--- src/rtl/ps2_host_tx_pkg.sv ---
// Shared definitions for the PS/2 host-to-device transmitter: FSM states,
// abort causes, common command bytes and the frame builder.
package ps2_host_tx_pkg;

    // Transmitter sequencer states.
    typedef enum logic [3:0] {
        ST_IDLE     = 4'd0,
        ST_INHIBIT  = 4'd1,
        ST_RTS      = 4'd2,
        ST_WAIT1    = 4'd3,
        ST_SHIFT    = 4'd4,
        ST_ACK      = 4'd5,
        ST_WAITIDLE = 4'd6,
        ST_DONE     = 4'd7,
        ST_ERR      = 4'd8
    } ps2_state_e;

    // Abort causes reported on err_code_o.
    localparam logic [1:0] ERR_NONE       = 2'd0;
    localparam logic [1:0] ERR_FIRST_EDGE = 2'd1;
    localparam logic [1:0] ERR_FRAME      = 2'd2;
    localparam logic [1:0] ERR_NO_ACK     = 2'd3;

    // Frequently used keyboard commands.
    localparam logic [7:0] PS2_CMD_SETLED = 8'hED;
    localparam logic [7:0] PS2_CMD_RESET  = 8'hFF;

    // Bits shifted out after the start bit: 8 data, odd parity, stop.
    localparam int unsigned FRAME_BITS = 10;

    // Frame image sent LSB first after the start bit: {stop, odd parity, data}.
    function automatic logic [9:0] ps2_frame(input logic [7:0] data);
        return {1'b1, ~^data, data};
    endfunction

endpackage

--- src/rtl/ps2_host_tx_line_filter.sv ---
// Conditioning for one asynchronous PS/2 line: two-flop synchroniser,
// a glitch filter that only accepts a new level after FILT_LEN consecutive
// equal samples, and a registered one-cycle pulse on each filtered 1->0 edge.
module ps2_host_tx_line_filter #(
    parameter int   FILT_LEN   = 8,
    parameter logic IDLE_LEVEL = 1'b1
) (
    input  logic clk_i,
    input  logic rst_i,
    input  logic line_i,
    output logic level_o,
    output logic fall_o
);

    localparam int CW = (FILT_LEN > 1) ? $clog2(FILT_LEN) : 1;
    localparam logic [CW-1:0] CNT_LAST = CW'(FILT_LEN - 1);

    logic          meta_q;
    logic          sync_q;
    logic          level_q;
    logic          level_d;
    logic          fall_q;
    logic [CW-1:0] cnt_q;
    logic [CW-1:0] cnt_d;

    // Bring the raw pin into the clk_i domain; lines idle high.
    always_ff @(posedge clk_i) begin
        if (rst_i) begin
            meta_q <= IDLE_LEVEL;
            sync_q <= IDLE_LEVEL;
        end else begin
            meta_q <= line_i;
            sync_q <= meta_q;
        end
    end

    // Count consecutive samples that disagree with the accepted level;
    // any agreeing sample restarts the count, so short glitches vanish.
    always_comb begin
        level_d = level_q;
        cnt_d   = '0;
        if (sync_q != level_q) begin
            if (cnt_q == CNT_LAST) begin
                level_d = sync_q;
            end else begin
                cnt_d = cnt_q + CW'(1);
            end
        end
    end

    // Filtered level, run counter and registered falling-edge pulse.
    always_ff @(posedge clk_i) begin
        if (rst_i) begin
            level_q <= IDLE_LEVEL;
            cnt_q   <= '0;
            fall_q  <= 1'b0;
        end else begin
            level_q <= level_d;
            cnt_q   <= cnt_d;
            fall_q  <= level_q & ~level_d;
        end
    end

    assign level_o = level_q;
    assign fall_o  = fall_q;

endmodule

--- src/rtl/ps2_host_tx.sv ---
// PS/2 host-to-device transmitter. Runs the inhibit / request-to-send
// sequence, shifts one command byte out on device-generated clock edges,
// checks the device ACK and reports done or an abort cause. Both pins are
// driven open-drain: *_oe_o = 1 pulls the line low, 0 releases it.
//
// Handshake: the byte on tx_data_i is taken on a cycle where tx_valid_i and
// tx_ready_o are both high. tx_ready_o is high only in IDLE; the producer
// holds tx_valid_i until accepted and nothing is queued while busy.
module ps2_host_tx
    import ps2_host_tx_pkg::*;
#(
    parameter int CLK_HZ         = 100_000_000,
    parameter int INHIBIT_CYC    = 12_000,
    parameter int FIRST_EDGE_CYC = 1_500_000,
    parameter int FRAME_CYC      = 200_000,
    parameter int FILT_LEN       = 8
) (
    input  logic       clk_i,
    input  logic       rst_i,
    input  logic [7:0] tx_data_i,
    input  logic       tx_valid_i,
    output logic       tx_ready_o,
    output logic       tx_done_o,
    output logic       tx_err_o,
    output logic [1:0] err_code_o,
    output logic       busy_o,
    input  logic       ps2_clk_i,
    input  logic       ps2_data_i,
    output logic       ps2_clk_oe_o,
    output logic       ps2_data_oe_o,
    output logic [3:0] state_o
);

    // Nonsensical timing values are rejected at elaboration.
    if (CLK_HZ < 1 || INHIBIT_CYC < 1 || FIRST_EDGE_CYC < 1 || FRAME_CYC < 1 || FILT_LEN < 1)
    begin : g_bad_params
        $error("ps2_host_tx: timing parameters must be positive");
    end

    // One shared counter serves the inhibit, first-edge and frame timers.
    localparam int CNT_MAX_A = (INHIBIT_CYC > FIRST_EDGE_CYC) ? INHIBIT_CYC : FIRST_EDGE_CYC;
    localparam int CNT_MAX   = (CNT_MAX_A > FRAME_CYC) ? CNT_MAX_A : FRAME_CYC;
    localparam int CNT_W     = $clog2(CNT_MAX + 1);

    localparam logic [CNT_W-1:0] INHIBIT_LAST = CNT_W'(INHIBIT_CYC - 1);
    localparam logic [CNT_W-1:0] FIRST_LAST   = CNT_W'(FIRST_EDGE_CYC - 1);
    localparam logic [CNT_W-1:0] FRAME_LAST   = CNT_W'(FRAME_CYC - 1);

    // Index of the bit count at which the stop bit goes out (10th fall).
    localparam logic [3:0] STOP_IDX = 4'(FRAME_BITS - 1);

    ps2_state_e       state_q;
    ps2_state_e       state_d;
    logic [9:0]       shift_q;
    logic [9:0]       shift_d;
    logic [3:0]       bit_cnt_q;
    logic [3:0]       bit_cnt_d;
    logic [CNT_W-1:0] cnt_q;
    logic [CNT_W-1:0] cnt_d;
    logic [1:0]       err_code_q;
    logic [1:0]       err_code_d;
    logic             data_oe_q;
    logic             data_oe_d;
    logic             clk_oe;
    logic             done_pulse;
    logic             err_pulse;

    logic             clk_level;
    logic             clk_fall;
    logic             data_meta_q;
    logic             data_sync_q;

    // PS2_CLK: synchronised, glitch filtered, falling-edge pulse.
    ps2_host_tx_line_filter #(
        .FILT_LEN   (FILT_LEN),
        .IDLE_LEVEL (1'b1)
    ) u_clk_filter (
        .clk_i   (clk_i),
        .rst_i   (rst_i),
        .line_i  (ps2_clk_i),
        .level_o (clk_level),
        .fall_o  (clk_fall)
    );

    // PS2_DATA only needs a plain two-flop synchroniser; it is sampled
    // on filtered clock edges, long after it has settled.
    always_ff @(posedge clk_i) begin
        if (rst_i) begin
            data_meta_q <= 1'b1;
            data_sync_q <= 1'b1;
        end else begin
            data_meta_q <= ps2_data_i;
            data_sync_q <= data_meta_q;
        end
    end

    // Sequencer state, frame shifter, timers and registered data driver.
    always_ff @(posedge clk_i) begin
        if (rst_i) begin
            state_q    <= ST_IDLE;
            shift_q    <= '0;
            bit_cnt_q  <= '0;
            cnt_q      <= '0;
            err_code_q <= ERR_NONE;
            data_oe_q  <= 1'b0;
        end else begin
            state_q    <= state_d;
            shift_q    <= shift_d;
            bit_cnt_q  <= bit_cnt_d;
            cnt_q      <= cnt_d;
            err_code_q <= err_code_d;
            data_oe_q  <= data_oe_d;
        end
    end

    // Next-state and line control. Data only changes in the cycle after a
    // filtered fall, i.e. while the device holds the clock low.
    always_comb begin
        state_d    = state_q;
        shift_d    = shift_q;
        bit_cnt_d  = bit_cnt_q;
        cnt_d      = cnt_q;
        err_code_d = err_code_q;
        data_oe_d  = data_oe_q;
        clk_oe     = 1'b0;
        done_pulse = 1'b0;
        err_pulse  = 1'b0;

        unique case (state_q)
            ST_IDLE: begin
                data_oe_d = 1'b0;
                cnt_d     = '0;
                if (tx_valid_i) begin
                    shift_d    = ps2_frame(tx_data_i);
                    bit_cnt_d  = '0;
                    err_code_d = ERR_NONE;
                    state_d    = ST_INHIBIT;
                end
            end

            ST_INHIBIT: begin
                clk_oe = 1'b1;
                if (cnt_q == INHIBIT_LAST) begin
                    cnt_d     = '0;
                    data_oe_d = 1'b1;           // start bit
                    state_d   = ST_RTS;
                end else begin
                    cnt_d = cnt_q + CNT_W'(1);
                end
            end

            ST_RTS: begin
                clk_oe  = 1'b1;                 // start bit overlaps clock low for one cycle
                state_d = ST_WAIT1;
            end

            ST_WAIT1: begin
                if (cnt_q == FIRST_LAST) begin
                    cnt_d      = '0;
                    data_oe_d  = 1'b0;
                    err_code_d = ERR_FIRST_EDGE;
                    state_d    = ST_ERR;
                end else if (clk_fall) begin
                    cnt_d     = '0;             // frame timer starts at the first fall
                    data_oe_d = ~shift_q[0];
                    shift_d   = {1'b1, shift_q[9:1]};
                    bit_cnt_d = 4'd1;
                    state_d   = ST_SHIFT;
                end else begin
                    cnt_d = cnt_q + CNT_W'(1);
                end
            end

            ST_SHIFT, ST_ACK, ST_WAITIDLE: begin
                if (cnt_q == FRAME_LAST) begin
                    cnt_d      = '0;
                    data_oe_d  = 1'b0;
                    err_code_d = ERR_FRAME;
                    state_d    = ST_ERR;
                end else begin
                    cnt_d = cnt_q + CNT_W'(1);
                    if (state_q == ST_SHIFT) begin
                        if (clk_fall) begin
                            data_oe_d = ~shift_q[0];
                            shift_d   = {1'b1, shift_q[9:1]};
                            bit_cnt_d = bit_cnt_q + 4'd1;
                            if (bit_cnt_q == STOP_IDX) begin
                                state_d = ST_ACK;
                            end
                        end
                    end else if (state_q == ST_ACK) begin
                        if (clk_fall) begin
                            if (data_sync_q) begin
                                err_code_d = ERR_NO_ACK;
                                state_d    = ST_ERR;
                            end else begin
                                state_d = ST_WAITIDLE;
                            end
                        end
                    end else begin
                        if (clk_level && data_sync_q) begin
                            state_d = ST_DONE;
                        end
                    end
                end
            end

            ST_DONE: begin
                done_pulse = 1'b1;
                cnt_d      = '0;
                state_d    = ST_IDLE;
            end

            ST_ERR: begin
                err_pulse = 1'b1;
                data_oe_d = 1'b0;
                cnt_d     = '0;
                state_d   = ST_IDLE;
            end

            default: begin
                data_oe_d = 1'b0;
                cnt_d     = '0;
                state_d   = ST_IDLE;
            end
        endcase
    end

    assign tx_ready_o    = (state_q == ST_IDLE);
    assign busy_o        = (state_q != ST_IDLE);
    assign tx_done_o     = done_pulse;
    assign tx_err_o      = err_pulse;
    assign err_code_o    = err_code_q;
    assign ps2_clk_oe_o  = clk_oe;
    assign ps2_data_oe_o = data_oe_q;
    assign state_o       = state_q;

endmodule

--- config.mk ---
export PLATFORM = ihp-sg13g2
export DESIGN_NAME = ps2_host_tx
export DESIGN_NICKNAME = d
export VERILOG_FILES = /design/src/rtl/ps2_host_tx_pkg.sv /design/src/rtl/ps2_host_tx_line_filter.sv /design/src/rtl/ps2_host_tx.sv
export SDC_FILE = /design/constraint.sdc
export NUM_CORES = 1
export LEC_CHECK = 0
export BUFFER_PORTS_ARGS = -buffer_cell sg13g2_buf_2
export CAP_MARGIN = 0
export CORE_UTILIZATION = 57
export DETAILED_ROUTE_END_ITERATION = 8
export PLACE_DENSITY = 0.81
export SKIP_CTS_REPAIR_TIMING = 1
export SLEW_MARGIN = 20
export SYNTH_ARGS = -nofsm -noshare
export SYNTH_HDL_FRONTEND = slang
export SYNTH_SLANG_ARGS = --single-unit
--- constraint.sdc ---
create_clock -name clk_i -period 1.7 [get_ports clk_i]
set_input_delay 0.17 -clock clk_i [delete_from_list [all_inputs] [get_ports clk_i]]
set_output_delay 0.17 -clock clk_i [all_outputs]
set_load 0.02 [all_outputs]
--- ihp-sg13g2_excerpts/config.mk ---
# From ihp-sg13g2/config.mk (excerpt)
# A value set with ?= is a default, which the design's own settings replace.
export DONT_USE_CELLS += \
sg13g2_lgcp_1 \
sg13g2_sighold \
sg13g2_slgcp_1 \
sg13g2_dfrbp_2
export CORE_MARGIN ?= 17.5
export PLACE_DENSITY ?= 0.65
export MIN_ROUTING_LAYER    ?= Metal2
export MAX_ROUTING_LAYER    ?= Metal5
--- ihp-sg13g2_excerpts/tech.lef ---
# From ihp-sg13g2/lef/sg13g2_tech.lef (excerpt)
LAYER Metal2
  TYPE ROUTING ;
  DIRECTION VERTICAL ;
  PITCH 0.48 ;
  WIDTH 0.20 ;
END Metal2
LAYER Metal3
  TYPE ROUTING ;
  DIRECTION HORIZONTAL ;
  PITCH 0.42 ;
  WIDTH 0.20 ;
END Metal3
LAYER Metal4
  TYPE ROUTING ;
  DIRECTION VERTICAL ;
  PITCH 0.48 ;
  WIDTH 0.20 ;
END Metal4
LAYER Metal5
  TYPE ROUTING ;
  DIRECTION HORIZONTAL ;
  PITCH 0.42 ;
  WIDTH 0.20 ;
END Metal5
# From ihp-sg13g2/lef/sg13g2_stdcell.lef (excerpt)
SITE CoreSite
  CLASS CORE ;
  SIZE 0.48 BY 3.78 ;
END CoreSite
--- ihp-sg13g2_excerpts/setRC.tcl ---
# From ihp-sg13g2/setRC.tcl (excerpt)
# Resistance in kohm and capacitance in pF, per um of wire. Final timing uses extracted values instead.
set_layer_rc -layer Metal2 -resistance 2.53519E-03 -capacitance 1.69121E-04
set_layer_rc -layer Metal3 -resistance 1.54329E-03 -capacitance 1.82832E-04
set_layer_rc -layer Metal4 -resistance 6.31424E-04 -capacitance 1.66454E-04
set_layer_rc -layer Metal5 -resistance 6.84051E-04 -capacitance 8.57431E-05
set_wire_rc -signal -resistance 2.07259E-03 -capacitance 1.73072E-04
set_wire_rc -clock -resistance 2.48603E-03 -capacitance 1.44812E-04
--- ihp-sg13g2_excerpts/cells.lib ---
/* Excerpt of the cell library that the flow read, with its values unchanged. It holds, for a
   selection of cell families, the type with the most total area after synthesis (run 1). It also
   covers part of the worst setup path after synthesis (run 1). Some of that path's arcs have their
   delay table, in full. Where several tables fit an arc's edges, the slowest sets its delay; tables
   that set no delay on this path are left out. Other cells, attributes and tables are omitted. */
/* ihp-sg13g2/lib/sg13g2_stdcell_typ_1p20V_25C.lib */
library (sg13g2_stdcell_typ_1p20V_25C) {
  delay_model : table_lookup;
  capacitive_load_unit (1,pf);
  leakage_power_unit : "1pW";
  time_unit : "1ns";
  voltage_unit : "1V";
  nom_temperature : 25;
  nom_voltage : 1.2;
  operating_conditions (sg13g2_stdcell_typ_1p20V_25C) {
    process : 1;
    temperature : 25;
    voltage : 1.2;
  }
  lu_table_template (TIMING_DELAY_7x7ds1) {
    variable_1 : input_net_transition;
    variable_2 : total_output_net_capacitance;
  }
  cell (sg13g2_a21oi_1) {
    area : 9.072;
    cell_leakage_power : 114.477;
    pin (Y) {
      direction : "output";
      function : "!((A1*A2)+B1)";
      max_capacitance : 0.3;
    }
    pin (A1) {
      direction : "input";
      capacitance : 0.00301392;
    }
    pin (A2) {
      direction : "input";
      capacitance : 0.00304949;
    }
    pin (B1) {
      direction : "input";
      capacitance : 0.00287829;
    }
  }
  cell (sg13g2_a221oi_1) {
    area : 14.5152;
    pin (Y) {
      direction : "output";
      function : "!((A1*A2)+(B1*B2)+C1)";
      max_capacitance : 0.3;
      timing () {
        related_pin : "A2";
        timing_sense : negative_unate;
        timing_type : combinational;
        when : "(A1 * B1 * !B2 * !C1)";
        cell_rise (TIMING_DELAY_7x7ds1) {
          index_1 ("0.0186, 0.0966, 0.174, 0.3294, 0.6408, 1.263, 2.5074");
          index_2 ("0.001, 0.0234, 0.039, 0.0648, 0.108, 0.18, 0.3");
          values ( \
            "0.118621, 0.318279, 0.455509, 0.682144, 1.06126, 1.69295, 2.74547", \
            "0.148888, 0.349803, 0.48724, 0.714417, 1.09371, 1.72585, 2.77782", \
            "0.16945, 0.373222, 0.510878, 0.738071, 1.11769, 1.74922, 2.80309", \
            "0.200227, 0.415539, 0.554807, 0.782205, 1.16219, 1.79458, 2.84683", \
            "0.241427, 0.486626, 0.633852, 0.867223, 1.24912, 1.88153, 2.93511", \
            "0.2868, 0.592015, 0.759565, 1.01333, 1.41199, 2.05194, 3.10514", \
            "0.339234, 0.742133, 0.949066, 1.24206, 1.68704, 2.36914, 3.44898" \
          );
        }
      }
    }
    pin (A1) {
      direction : "input";
      capacitance : 0.00296655;
    }
    pin (A2) {
      direction : "input";
      capacitance : 0.00300247;
    }
    pin (B1) {
      direction : "input";
      capacitance : 0.00292453;
    }
    pin (B2) {
      direction : "input";
      capacitance : 0.00302059;
    }
    pin (C1) {
      direction : "input";
      capacitance : 0.0028559;
    }
  }
  cell (sg13g2_dfrbpq_1) {
    area : 48.9888;
    cell_leakage_power : 510.516;
    pin (Q) {
      direction : "output";
      function : "IQ";
      max_capacitance : 0.3;
      timing () {
        related_pin : "CLK";
        timing_sense : non_unate;
        timing_type : rising_edge;
        cell_rise (TIMING_DELAY_7x7ds1) {
          index_1 ("0.0186, 0.0966, 0.174, 0.3294, 0.6408, 1.263, 2.5074");
          index_2 ("0.001, 0.0234, 0.039, 0.0648, 0.108, 0.18, 0.3");
          values ( \
            "0.156312, 0.221556, 0.264872, 0.336742, 0.456284, 0.655461, 0.98727", \
            "0.193883, 0.259702, 0.303134, 0.374646, 0.494267, 0.693571, 1.02603", \
            "0.219552, 0.28525, 0.328671, 0.400172, 0.519756, 0.718981, 1.05283", \
            "0.258003, 0.323679, 0.367198, 0.438686, 0.558207, 0.75734, 1.0894", \
            "0.313349, 0.378983, 0.422406, 0.494019, 0.613563, 0.812697, 1.14462", \
            "0.389671, 0.455303, 0.498808, 0.570266, 0.689911, 0.889149, 1.22102", \
            "0.492522, 0.55849, 0.601935, 0.673454, 0.793027, 0.992345, 1.32417" \
          );
        }
      }
    }
    pin (CLK) {
      direction : "input";
      capacitance : 0.00276968;
    }
    pin (D) {
      direction : "input";
      capacitance : 0.00141962;
    }
    pin (RESET_B) {
      direction : "input";
      capacitance : 0.00508666;
    }
    ff (IQ,IQN) {
      clear : "RESET_B'";
      clocked_on : "CLK";
      next_state : "D";
    }
  }
  cell (sg13g2_mux2_1) {
    area : 18.144;
    pin (X) {
      direction : "output";
      function : "(!S*A0)+(S*A1)";
      max_capacitance : 0.3;
      timing () {
        related_pin : "S";
        timing_sense : negative_unate;
        timing_type : combinational;
        when : "(A0 * !A1)";
        cell_fall (TIMING_DELAY_7x7ds1) {
          index_1 ("0.0186, 0.0966, 0.174, 0.3294, 0.6408, 1.263, 2.5074");
          index_2 ("0.001, 0.0234, 0.039, 0.0648, 0.108, 0.18, 0.3");
          values ( \
            "0.138607, 0.204684, 0.240811, 0.299048, 0.395457, 0.555442, 0.821987", \
            "0.171992, 0.237997, 0.274246, 0.332492, 0.428918, 0.58914, 0.855724", \
            "0.193266, 0.259153, 0.295551, 0.353757, 0.450214, 0.610351, 0.876965", \
            "0.223782, 0.289763, 0.326061, 0.384371, 0.480781, 0.640974, 0.90745", \
            "0.268417, 0.334422, 0.370815, 0.429111, 0.525507, 0.685743, 0.952196", \
            "0.330238, 0.396961, 0.433315, 0.491585, 0.588106, 0.748273, 1.01484", \
            "0.412935, 0.481315, 0.517845, 0.576458, 0.672935, 0.833431, 1.0999" \
          );
        }
      }
    }
    pin (A0) {
      direction : "input";
      capacitance : 0.00278055;
    }
    pin (A1) {
      direction : "input";
      capacitance : 0.00288461;
    }
    pin (S) {
      direction : "input";
      capacitance : 0.00505031;
    }
  }
  cell (sg13g2_nor3_1) {
    area : 9.072;
    cell_leakage_power : 95.0841;
    pin (Y) {
      direction : "output";
      function : "!(A+B+C)";
      max_capacitance : 0.3;
    }
    pin (A) {
      direction : "input";
      capacitance : 0.00301098;
    }
    pin (B) {
      direction : "input";
      capacitance : 0.00302226;
    }
    pin (C) {
      direction : "input";
      capacitance : 0.00289876;
    }
  }
}
=== Yosys cells after proc, flatten, opt, wreduce, memory -nomap -nowiden ===
Cells that the tools add are included.
Widths: inputs -> output; s select.

* Equality and inequality tests: 32
* Bitwise logic cells: 5
* Add/subtract/negate cells: 3
* Mux-type cells: 50
* Reduce and logical (&&, ||, !) cells: 14

{| class="wikitable"
|+ Operators with widths
! kind !! number
|-
| $mux 21 || 4
|-
| $pmux 21 s4 || 1
|-
| $mux 4 || 18
|-
| $mux 10 || 5
|-
| $pmux 10 s3 || 1
|-
| $add 21x1->21 const B || 1
|-
| $eq 21x14->1 const B || 1
|-
| $eq 21x18->1 const B || 1
|-
| $eq 21x21->1 const B || 1
|-
| $reduce_and 7->1 || 3
|-
| $pmux 4 s5 || 1
|-
| $eq 4x3->1 const B || 4
|-
| $mux 2 || 7
|-
| $ne 2x2->1 const B || 6
|-
| $ne 3x3->1 const B || 4
|-
| $pmux 4 s3 || 1
|-
| $mux 1 || 10
|-
| $eq 4x2->1 const B || 2
|-
| $eq 4x4->1 const B || 2
|-
| $ne 4x3->1 const B || 2
|-
| $reduce_xnor 8->1 || 1
|-
| $ne 3x2->1 const B || 2
|-
| $pmux 2 s3 || 1
|-
| $reduce_or 3->1 || 2
|-
| 18 further kinds || 23
|}

* Flip-flop bits (word level): 51

=== Longest topological paths before layout ===
Gate-level depths: netlist (run 1).

* Depth after elaboration: 6
* Mapped depth: 9
* Mapped depth without buffers: 6

=== Modules after synthesis ===
A second synthesis (run 1) with hierarchy kept.

* Cell total of the unflattened synthesis: 356
* Area, all modules: 5,620.9 um^2

{| class="wikitable"
|+ Modules (own cells, without submodules)
! module !! area an instance (um^2) !! sequential area each (um^2) !! cells an instance !! instances
|-
| ps2_host_tx || 5,123.8 || 2,155.5 || 333 || 1
|-
| ps2_host_tx_line_filter || 497.1 || 342.9 || 23 || 1
|}

=== Least setup slack after synthesis (run 1) ===
OpenSTA, ideal clock, no wires.

* Kind: register to register
* Start point: reg cnt_q[0]
* End point: reg state_q[1] (netlist: state_o[1])
* Period minus slack after synthesis: 1.419 ns
* Slack: 0.281 ns
* Data arrival time: 1.297 ns
* Cell stages (with the launch flop): 8
* Cells stage by stage: dfrbpq_1 -> buf_8 -> nand3_1 -> nor4_2 -> nand3_1 -> a221oi_1 -> and2_1 -> mux2_1

* Word-level cells in the longest chain between the ends: 3

{| class="wikitable"
|+ Ends and longest elaborated chain
! what !! line !! text
|-
| from (decl) || ps2_host_tx.sv:58 || <nowiki>logic [CNT_W-1:0] cnt_q;</nowiki>
|-
| from (signal assigned) || ps2_host_tx.sv:110 || <nowiki>cnt_q <= cnt_d;</nowiki>
|-
| $eq 21x18->1, or another cell as far along || ps2_host_tx.sv:175 || <nowiki>if (cnt_q == FRAME_LAST) begin</nowiki>
|-
| $ne 5x5->1 (no source line), or another cell as far along || n/a ||
|-
| $reduce_and 7->1 (no source line) or $pmux 4 s5 (tied branches) || n/a ||
|-
| to (signal assigned) || ps2_host_tx.sv:107 || <nowiki>state_q <= state_d;</nowiki>
|-
| to (decl) || ps2_host_tx.sv:52 || <nowiki>ps2_state_e state_q;</nowiki>
|}

Several ways; a longest one is shown, not always the timed one.
A chain may end at the register's enable or synchronous reset.

=== Final worst setup path (run 1) ===
* Start point: reg cnt_q[18]
* End point: reg shift_q[3]

* Word-level cells in the longest chain between the ends: 3

{| class="wikitable"
|+ Ends and longest elaborated chain
! what !! line !! text
|-
| $eq 21x18->1 or $eq 21x21->1 (tied branches) || ps2_host_tx.sv:175, ps2_host_tx.sv:158 ||
|-
| $ne 2x2->1 (no source line) || n/a ||
|-
| $reduce_and 5->1 (no source line) * || n/a ||
|-
| to (signal assigned) || ps2_host_tx.sv:108 || <nowiki>shift_q <= shift_d;</nowiki>
|-
| to (decl) || ps2_host_tx.sv:54 || <nowiki>logic [9:0] shift_q;</nowiki>
|}

Every way passes the cells marked *; elsewhere a longest branch is shown, timed or not.

=== Cells and area after synthesis (run 1), for the excerpt's cell types ===
{| class="wikitable"
|+ Instances and area
! cell type !! number !! area (um^2)
|-
| dfrbpq_1 || 51 || 2,498.4
|-
| a21oi_1 || 34 || 308.4
|-
| nor3_1 || 31 || 281.2
|-
| mux2_1 || 10 || 181.4
|-
| a221oi_1 || 7 || 101.6
|-
| types not in the excerpt (27) || 240 || 2,273.2
|-
| all cells || 373 || 5,644.4
|}

=== Slew, load and delay along the worst setup path after synthesis (run 1) ===
OpenSTA, ideal clock, no wires.

* Kind: register to register
* Launch clock arrival: 0.0000 ns

{| class="wikitable"
|+ Arc by arc
! cell type !! timing arc !! edges !! slew at the input (ns) !! fanout !! load (pF) !! cell delay (ns) !! arrival at the output (ns)
|-
| dfrbpq_1 || CLK -> Q || rise -> rise || 0.0000 || 1 || 0.0087 || 0.1698 || 0.1698
|-
| buf_8 || A -> X || rise -> rise || 0.0467 || 9 || 0.0273 || 0.0798 || 0.2496
|-
| nand3_1 || B -> Y || rise -> fall || 0.0283 || 5 || 0.0177 || 0.1583 || 0.4079
|-
| nor4_2 || A -> Y || fall -> rise || 0.1696 || 2 || 0.0060 || 0.1829 || 0.5908
|-
| nand3_1 || A -> Y || rise -> fall || 0.1194 || 5 || 0.0146 || 0.1671 || 0.7579
|-
| a221oi_1 || A2 -> Y || fall -> rise || 0.1615 || 3 || 0.0088 || 0.2369 || 0.9947
|-
| and2_1 || B -> X || rise -> rise || 0.1820 || 2 || 0.0086 || 0.1484 || 1.1431
|-
| mux2_1 || S -> X || rise -> fall || 0.0512 || 1 || 0.0014 || 0.1538 || 1.2969
|}

* Data arrival time: 1.2969 ns
* Data required time: 1.5782 ns
* Slack: 0.2813 ns

==> flow_summary.json, run 1 <==
{
  "cts_tree": "done",
  "worst_slew_pin_slew_ns": 0.3865,
  "antenna_cells": 0,
  "totalWireLength_um": 10950,
  "die_h_um": 134.5,
  "finalMaxSlewViolations": 0,
  "post-dp-hpwl_um": 8637,
  "max_freq_ghz": 0.6292,
  "cts_root_buf": "buf_4",
  "grt_pass1_vias": 2951,
  "ant_nets": 0,
  "stdcell_count": 480,
  "drt_iter0_drc": 238,
  "cts_max_level": 3,
  "drc_errors": 0,
  "ir_drop_uv": 4530,
  "period_minus_slack_ns": 1.589,
  "num_vias": 2924,
  "coreArea_um2": 9344,
  "ys.flop_type": "dfrbpq_1",
  "clk_pin_slew_ns": 0.05,
  "finalCritPeriodShare_pct": 93.48,
  "final_nets": 490,
  "num_io_pins": 25,
  "hold_slack_ns": 0.09925,
  "grt_use_total_pct": 8.565,
  "place_area_um2": 6341,
  "initial_core_util_pct": 60.41,
  "cts_buffers": 9,
  "status": "finished clean",
  "via_per_inst": 6.092,
  "skew_ns": 0.007016,
  "cp_max_fo": 7,
  "dp_cells": 463,
  "critPathCaptureType": "flip-flop",
  "gp_congestion": 0.4816,
  "fp.dieArea_um2": 18090,
  "r2r-end": "shift_q[3]$_SDFFE_PP0P_",
  "grt_overflow": 0,
  "drive_above_1_share_pct": 9.792,
  "critical_path_arrival_ns": 1.70,
  "critical_path_class": "reg -> reg",
  "seq_area_um2": 2498,
  "clk_path_buf_depth": 2,
  "ys_seq_area_share_pct": 44.26,
  "min_from": "ps2_clk_i",
  "antenna_found_initial": 0,
  "min_to": "u_clk_filter.meta_q$_SDFF_PP1_",
  "grt_max_degree": 9,
  "hold_class": "in -> reg",
  "postSynthCellCount": 373,
  "yosysUniqueCellTypes": 32,
  "grt_pass1_wl_um": 17700,
  "critPathLaunchType": "flip-flop",
  "multi_input_area_um2": 2859,
  "final_hold_viol_count": 0,
  "drv_fanout": 0,
  "design_area_um2": 6534,
  "area_growth_pct": 15.75,
  "regToRegSetupSlack_ns": 0.11,
  "fp.dieW_um": 134.5,
  "cts_sinks": 51,
  "fp-row-count": 25,
  "worst-r2r-cell-count": 9,
  "yosys_register_bits": 51,
  "power.static_leakage_nw": 198.7,
  "maxCapViolations": 0,
  "wl_per_cell_um": 22.81,
  "max-slew-margin-rel_pct": 84.58,
  "avgSynthCellArea_um2": 15.13,
  "finalSetupViolCount": 0,
  "p_total_mw": 3.393,
  "fillers": 481,
  "tap_cells": 0,
  "fin_util_pct": 69.92,
  "synth-warning-count": 1,
  "worstSkewPairLatency_ns": 0.24,
  "synth.cell_area_um2": 5645,
  "p_per_area_nw_per_um2": 519.3,
  "holdPathStages": 2,
  "rr_startpoint": "cnt_q[18]$_SDFFE_PP0N_",
  "drtPass1Iterations": 4,
  "portBuffers": 24,
  "required_ns": 1.81
}
-- how the worst max path moves through the flow --
stage,cells after the start,to,slack (ns),startpoint
after floorplan,7,state_o[1]$_SDFFE_PP0P_,0.28,cnt_q[0]$_SDFFE_PP0N_
after global placement,7,state_o[1]$_SDFFE_PP0P_,0.18,cnt_q[2]$_SDFFE_PP0N_
after detailed placement,8,shift_q[1]$_SDFFE_PP0P_,0.10,cnt_q[18]$_SDFFE_PP0N_
after CTS,7,shift_q[3]$_SDFFE_PP0P_,0.07,cnt_q[18]$_SDFFE_PP0N_
after global routing,9,shift_q[1]$_SDFFE_PP0P_,-0.02,cnt_q[18]$_SDFFE_PP0N_
final,9,shift_q[3]$_SDFFE_PP0P_,0.11,cnt_q[18]$_SDFFE_PP0N_
-- layer usage --
metal | share of wire [%] | global-route usage, % | wire length, um
Metal4 | 5.1 | 0.1558 | 554
Metal5 | 0.25 | 0 | 27
Metal2 | 50 | 21.57 | 5512
Metal3 | 44 | 13.47 | 4852
-- report_power, final --
group          internal (mW)  switching [mW]
Sequential              1.82          0.0819
Combinational          0.389           0.623
Clock                  0.204           0.271
-- cell families after synthesis --
logic type | share of synthesized area (%)
compound gates | 12.21
xor+xnor | 5.400
buf+inv | 5.111
flops | 44.26
mux | 3.215
other cells | 0.1286
simple gates | 29.67
-- cell type report --
class,instances,area share [%]
clock buffer,9,1.999
timing repair buffer,63,8.248
tie,51,5.665
clock inverter,5,0.4166
multi-input combinational,281,43.77
sequential,51,38.24
inverter,20,1.666
-- critical path: stages (launching register included) --
cell	delay [ns]
dfrbpq_1	0.22
or4_1	0.22
nor4_1	0.22
nand4_1	0.14
buf_2	0.12
buf_1	0.09
a21o_1	0.19
buf_4	0.12
a21oi_1	0.09
nor3_1	0.07
-- stage by stage --
stage	setup TNS [ns]	setup slack, ns
after detailed placement	0	0.1031
after floorplan	0	0.2813
after global placement	0	0.1809
final	0	0.1108
after global routing	-0.03003	-0.01981
after CTS	0	0.06750
-- registers in the layout, indices dropped and copies added, names as in the netlist, 2 cells and up --
register	cells
cnt_q	21
err_code_o	2
shift_q	10
state_o	4
u_clk_filter.cnt_q	3
bit_cnt_q	4
-- cells in the mapped netlist (8+ instances only) --
cell type   n  area [um^2]
a21oi_1    34        308.4
and2_1     12        108.9
buf_1      12        87.09
dfrbpq_1   51         2498
inv_1      20        108.9
mux2_1     10        181.4
nand2_1    29        210.5
nand2b_1    9        81.65
nand3_1    14        127.0
nand4_1    18        196.0
nor2_1     27        196.0
nor2b_1    10        90.72
nor3_1     31        281.2
nor4_1     12        130.6
o21ai_1    18        163.3
xnor2_1    13        188.7
xor2_1      8        116.1
-- layout by cell type, fill, tap and decap left out, types with 10 or more instances in the layout --
cell,Yosys,layout
dfrbpq_1,51,51
and2_1,12,12
nor2_1,27,26
nand2_1,29,29
nor3_1,31,31
a21oi_1,34,33
tiehi,1,51
o21ai_1,18,18
nand4_1,18,18
nand3_1,14,14
mux2_1,10,10
nor4_1,12,12
inv_1,20,25
buf_2,6,28
buf_1,12,32
nor2b_1,10,10
buf_4,1,11
xnor2_1,13,13
Note: power is estimated with default switching activity, not from simulation.
==> run 2: changes to the inputs <==
--- a/config.mk
+++ b/config.mk
@@ -5,6 +5,7 @@
 export SDC_FILE = /design/constraint.sdc
 export NUM_CORES = 1
 export LEC_CHECK = 0
+export ABC_CLOCK_PERIOD_IN_PS = 1700
 export BUFFER_PORTS_ARGS = -buffer_cell sg13g2_buf_2
 export CAP_MARGIN = 0
 export CORE_UTILIZATION = 57
==> constraint.sdc (replaced) <==
create_clock -name clk_i -period 1.7 [get_ports clk_i]
set_input_delay 0.255 -clock clk_i [delete_from_list [all_inputs] [get_ports clk_i]]
set_output_delay 0.255 -clock clk_i [all_outputs]
set_load 0.02 [all_outputs]
==> flow_summary.json, run 2 (synthesis results as in run 1) <==
{
  "finalSetupViolCount": 0,
  "drc_errors": 0,
  "grt_max_degree": 9,
  "regMostFlops": "cnt_q",
  "drive_above_1_share_pct": 9.874,
  "required_ns": 1.81,
  "regToRegSetupSlack_ns": 0.12,
  "portBuffers": 24,
  "max-slew-margin-rel_pct": 82.22,
  "maxCapViolations": 0,
  "p_per_area_nw_per_um2": 516.5,
  "skew_ns": 0.01003,
  "cts_sinks": 51,
  "ir_drop_uv": 4073,
  "cts_root_buf": "buf_4",
  "grt_pass1_wl_um": 16760,
  "grt_pass1_vias": 2908,
  "max_freq_ghz": 0.6318,
  "finalCritPeriodShare_pct": 93.10,
  "final_hold_viol_count": 0,
  "dp_cells": 460,
  "drv_fanout": 0,
  "final_nets": 486,
  "setup-tns-final_ns": 0,
  "fillers": 461,
  "area_growth_pct": 15.27,
  "hold_class": "in -> reg",
  "clk_pin_slew_ns": 0.05,
  "fin_util_pct": 69.63,
  "hold_slack_ns": 0.1901,
  "initial_core_util_pct": 60.41,
  "die_h_um": 134.5,
  "post-dp-hpwl_um": 8161,
  "ant_nets": 0,
  "critPathCaptureType": "flip-flop",
  "worstSkewPairLatency_ns": 0.23,
  "pre_cts_slack_ns": 0.08897,
  "final_cell_mix": "dfrbpq_1, tiehi, a21oi_1",
  "drtPass1Iterations": 5,
  "status": "finished clean",
  "tap_cells": 0,
  "clk_path_buf_depth": 2,
  "cp_max_fo": 6,
  "cts_max_level": 3,
  "worst_slew_pin_slew_ns": 0.4459,
  "critical_path_arrival_ns": 1.69,
  "num_vias": 2942,
  "gp_congestion": 0.5002,
  "design_area_um2": 6506,
  "finalMaxSlewViolations": 0,
  "critical_path_class": "reg -> reg",
  "largest_reg_flops": 21,
  "top_regs": "cnt_q (21), shift_q (10)",
  "power.static_leakage_nw": 202.9,
  "drt_iter0_drc": 232,
  "num_io_pins": 25,
  "cts_buffers": 9,
  "totalWireLength_um": 10420,
  "fp.dieW_um": 134.5,
  "period_minus_slack_ns": 1.583,
  "grt_overflow": 0,
  "fp.dieArea_um2": 18090,
  "wl_per_cell_um": 21.90,
  "coreArea_um2": 9344,
  "rsz0062_at_grt": "false",
  "fp-row-count": 25,
  "p_total_mw": 3.360,
  "antenna_cells": 0,
  "via_per_inst": 6.181,
  "antenna_found_initial": 0,
  "fin_ws_ns": 0.1173,
  "cts_tree": "done",
  "critPathLaunchType": "flip-flop",
  "place_area_um2": 6309,
  "stdcell_count": 476,
  "grt_use_total_pct": 8.073
}
-- run 2: routing by layer --
layer	GRT usage, %	wire length [um]	share of wire (%)	up-vias
Metal1	-	-	-	1513
Metal2	19.29	4821	46	1300
Metal3	13.44	4874	47	124
Metal4	0.2336	629	6.0	5
Metal5	0	98	0.94	-
-- run 2: final timing paths --
kind                                                     start                        endpoint  depth (start not counted)
worst max-delay path                     cnt_q[7]$_SDFFE_PP0N_          cnt_q[11]$_SDFFE_PP0N_                          7
worst min-delay path                                ps2_data_i          data_meta_q$_SDFF_PP1_                          2
worst max register to register           cnt_q[7]$_SDFFE_PP0N_          cnt_q[11]$_SDFFE_PP0N_                          7
worst min register to register  u_clk_filter.sync_q$_SDFF_PP1_  u_clk_filter.fall_o$_SDFF_PP0_                          1
-- run 2: area by class of cell --
class	count	area (um^2)	area share (%)
multi-input cells	281	2874	44.17
flip-flops and latches	51	2498	38.40
repair buffers	59	497.1	7.641
tie cells	51	370.1	5.689
clock buffers	9	130.6	2.008
inverters	20	108.9	1.673
clock inverters	5	27.22	0.4183
-- run 2: power breakdown --
part | internal (mW) | switching (mW)
Sequential | 1.82 | 0.0843
Clock | 0.204 | 0.256
Combinational | 0.389 | 0.603
Total | 2.42 | 0.943
-- run 2: worst max-delay path, cell delays in order (launching register included) --
cell	delay, ns
dfrbpq_1	0.26
nand4_1	0.22
nor4_1	0.20
nand3_1	0.19
buf_1	0.14
a221oi_1	0.20
nor2b_1	0.18
nor4_1	0.07
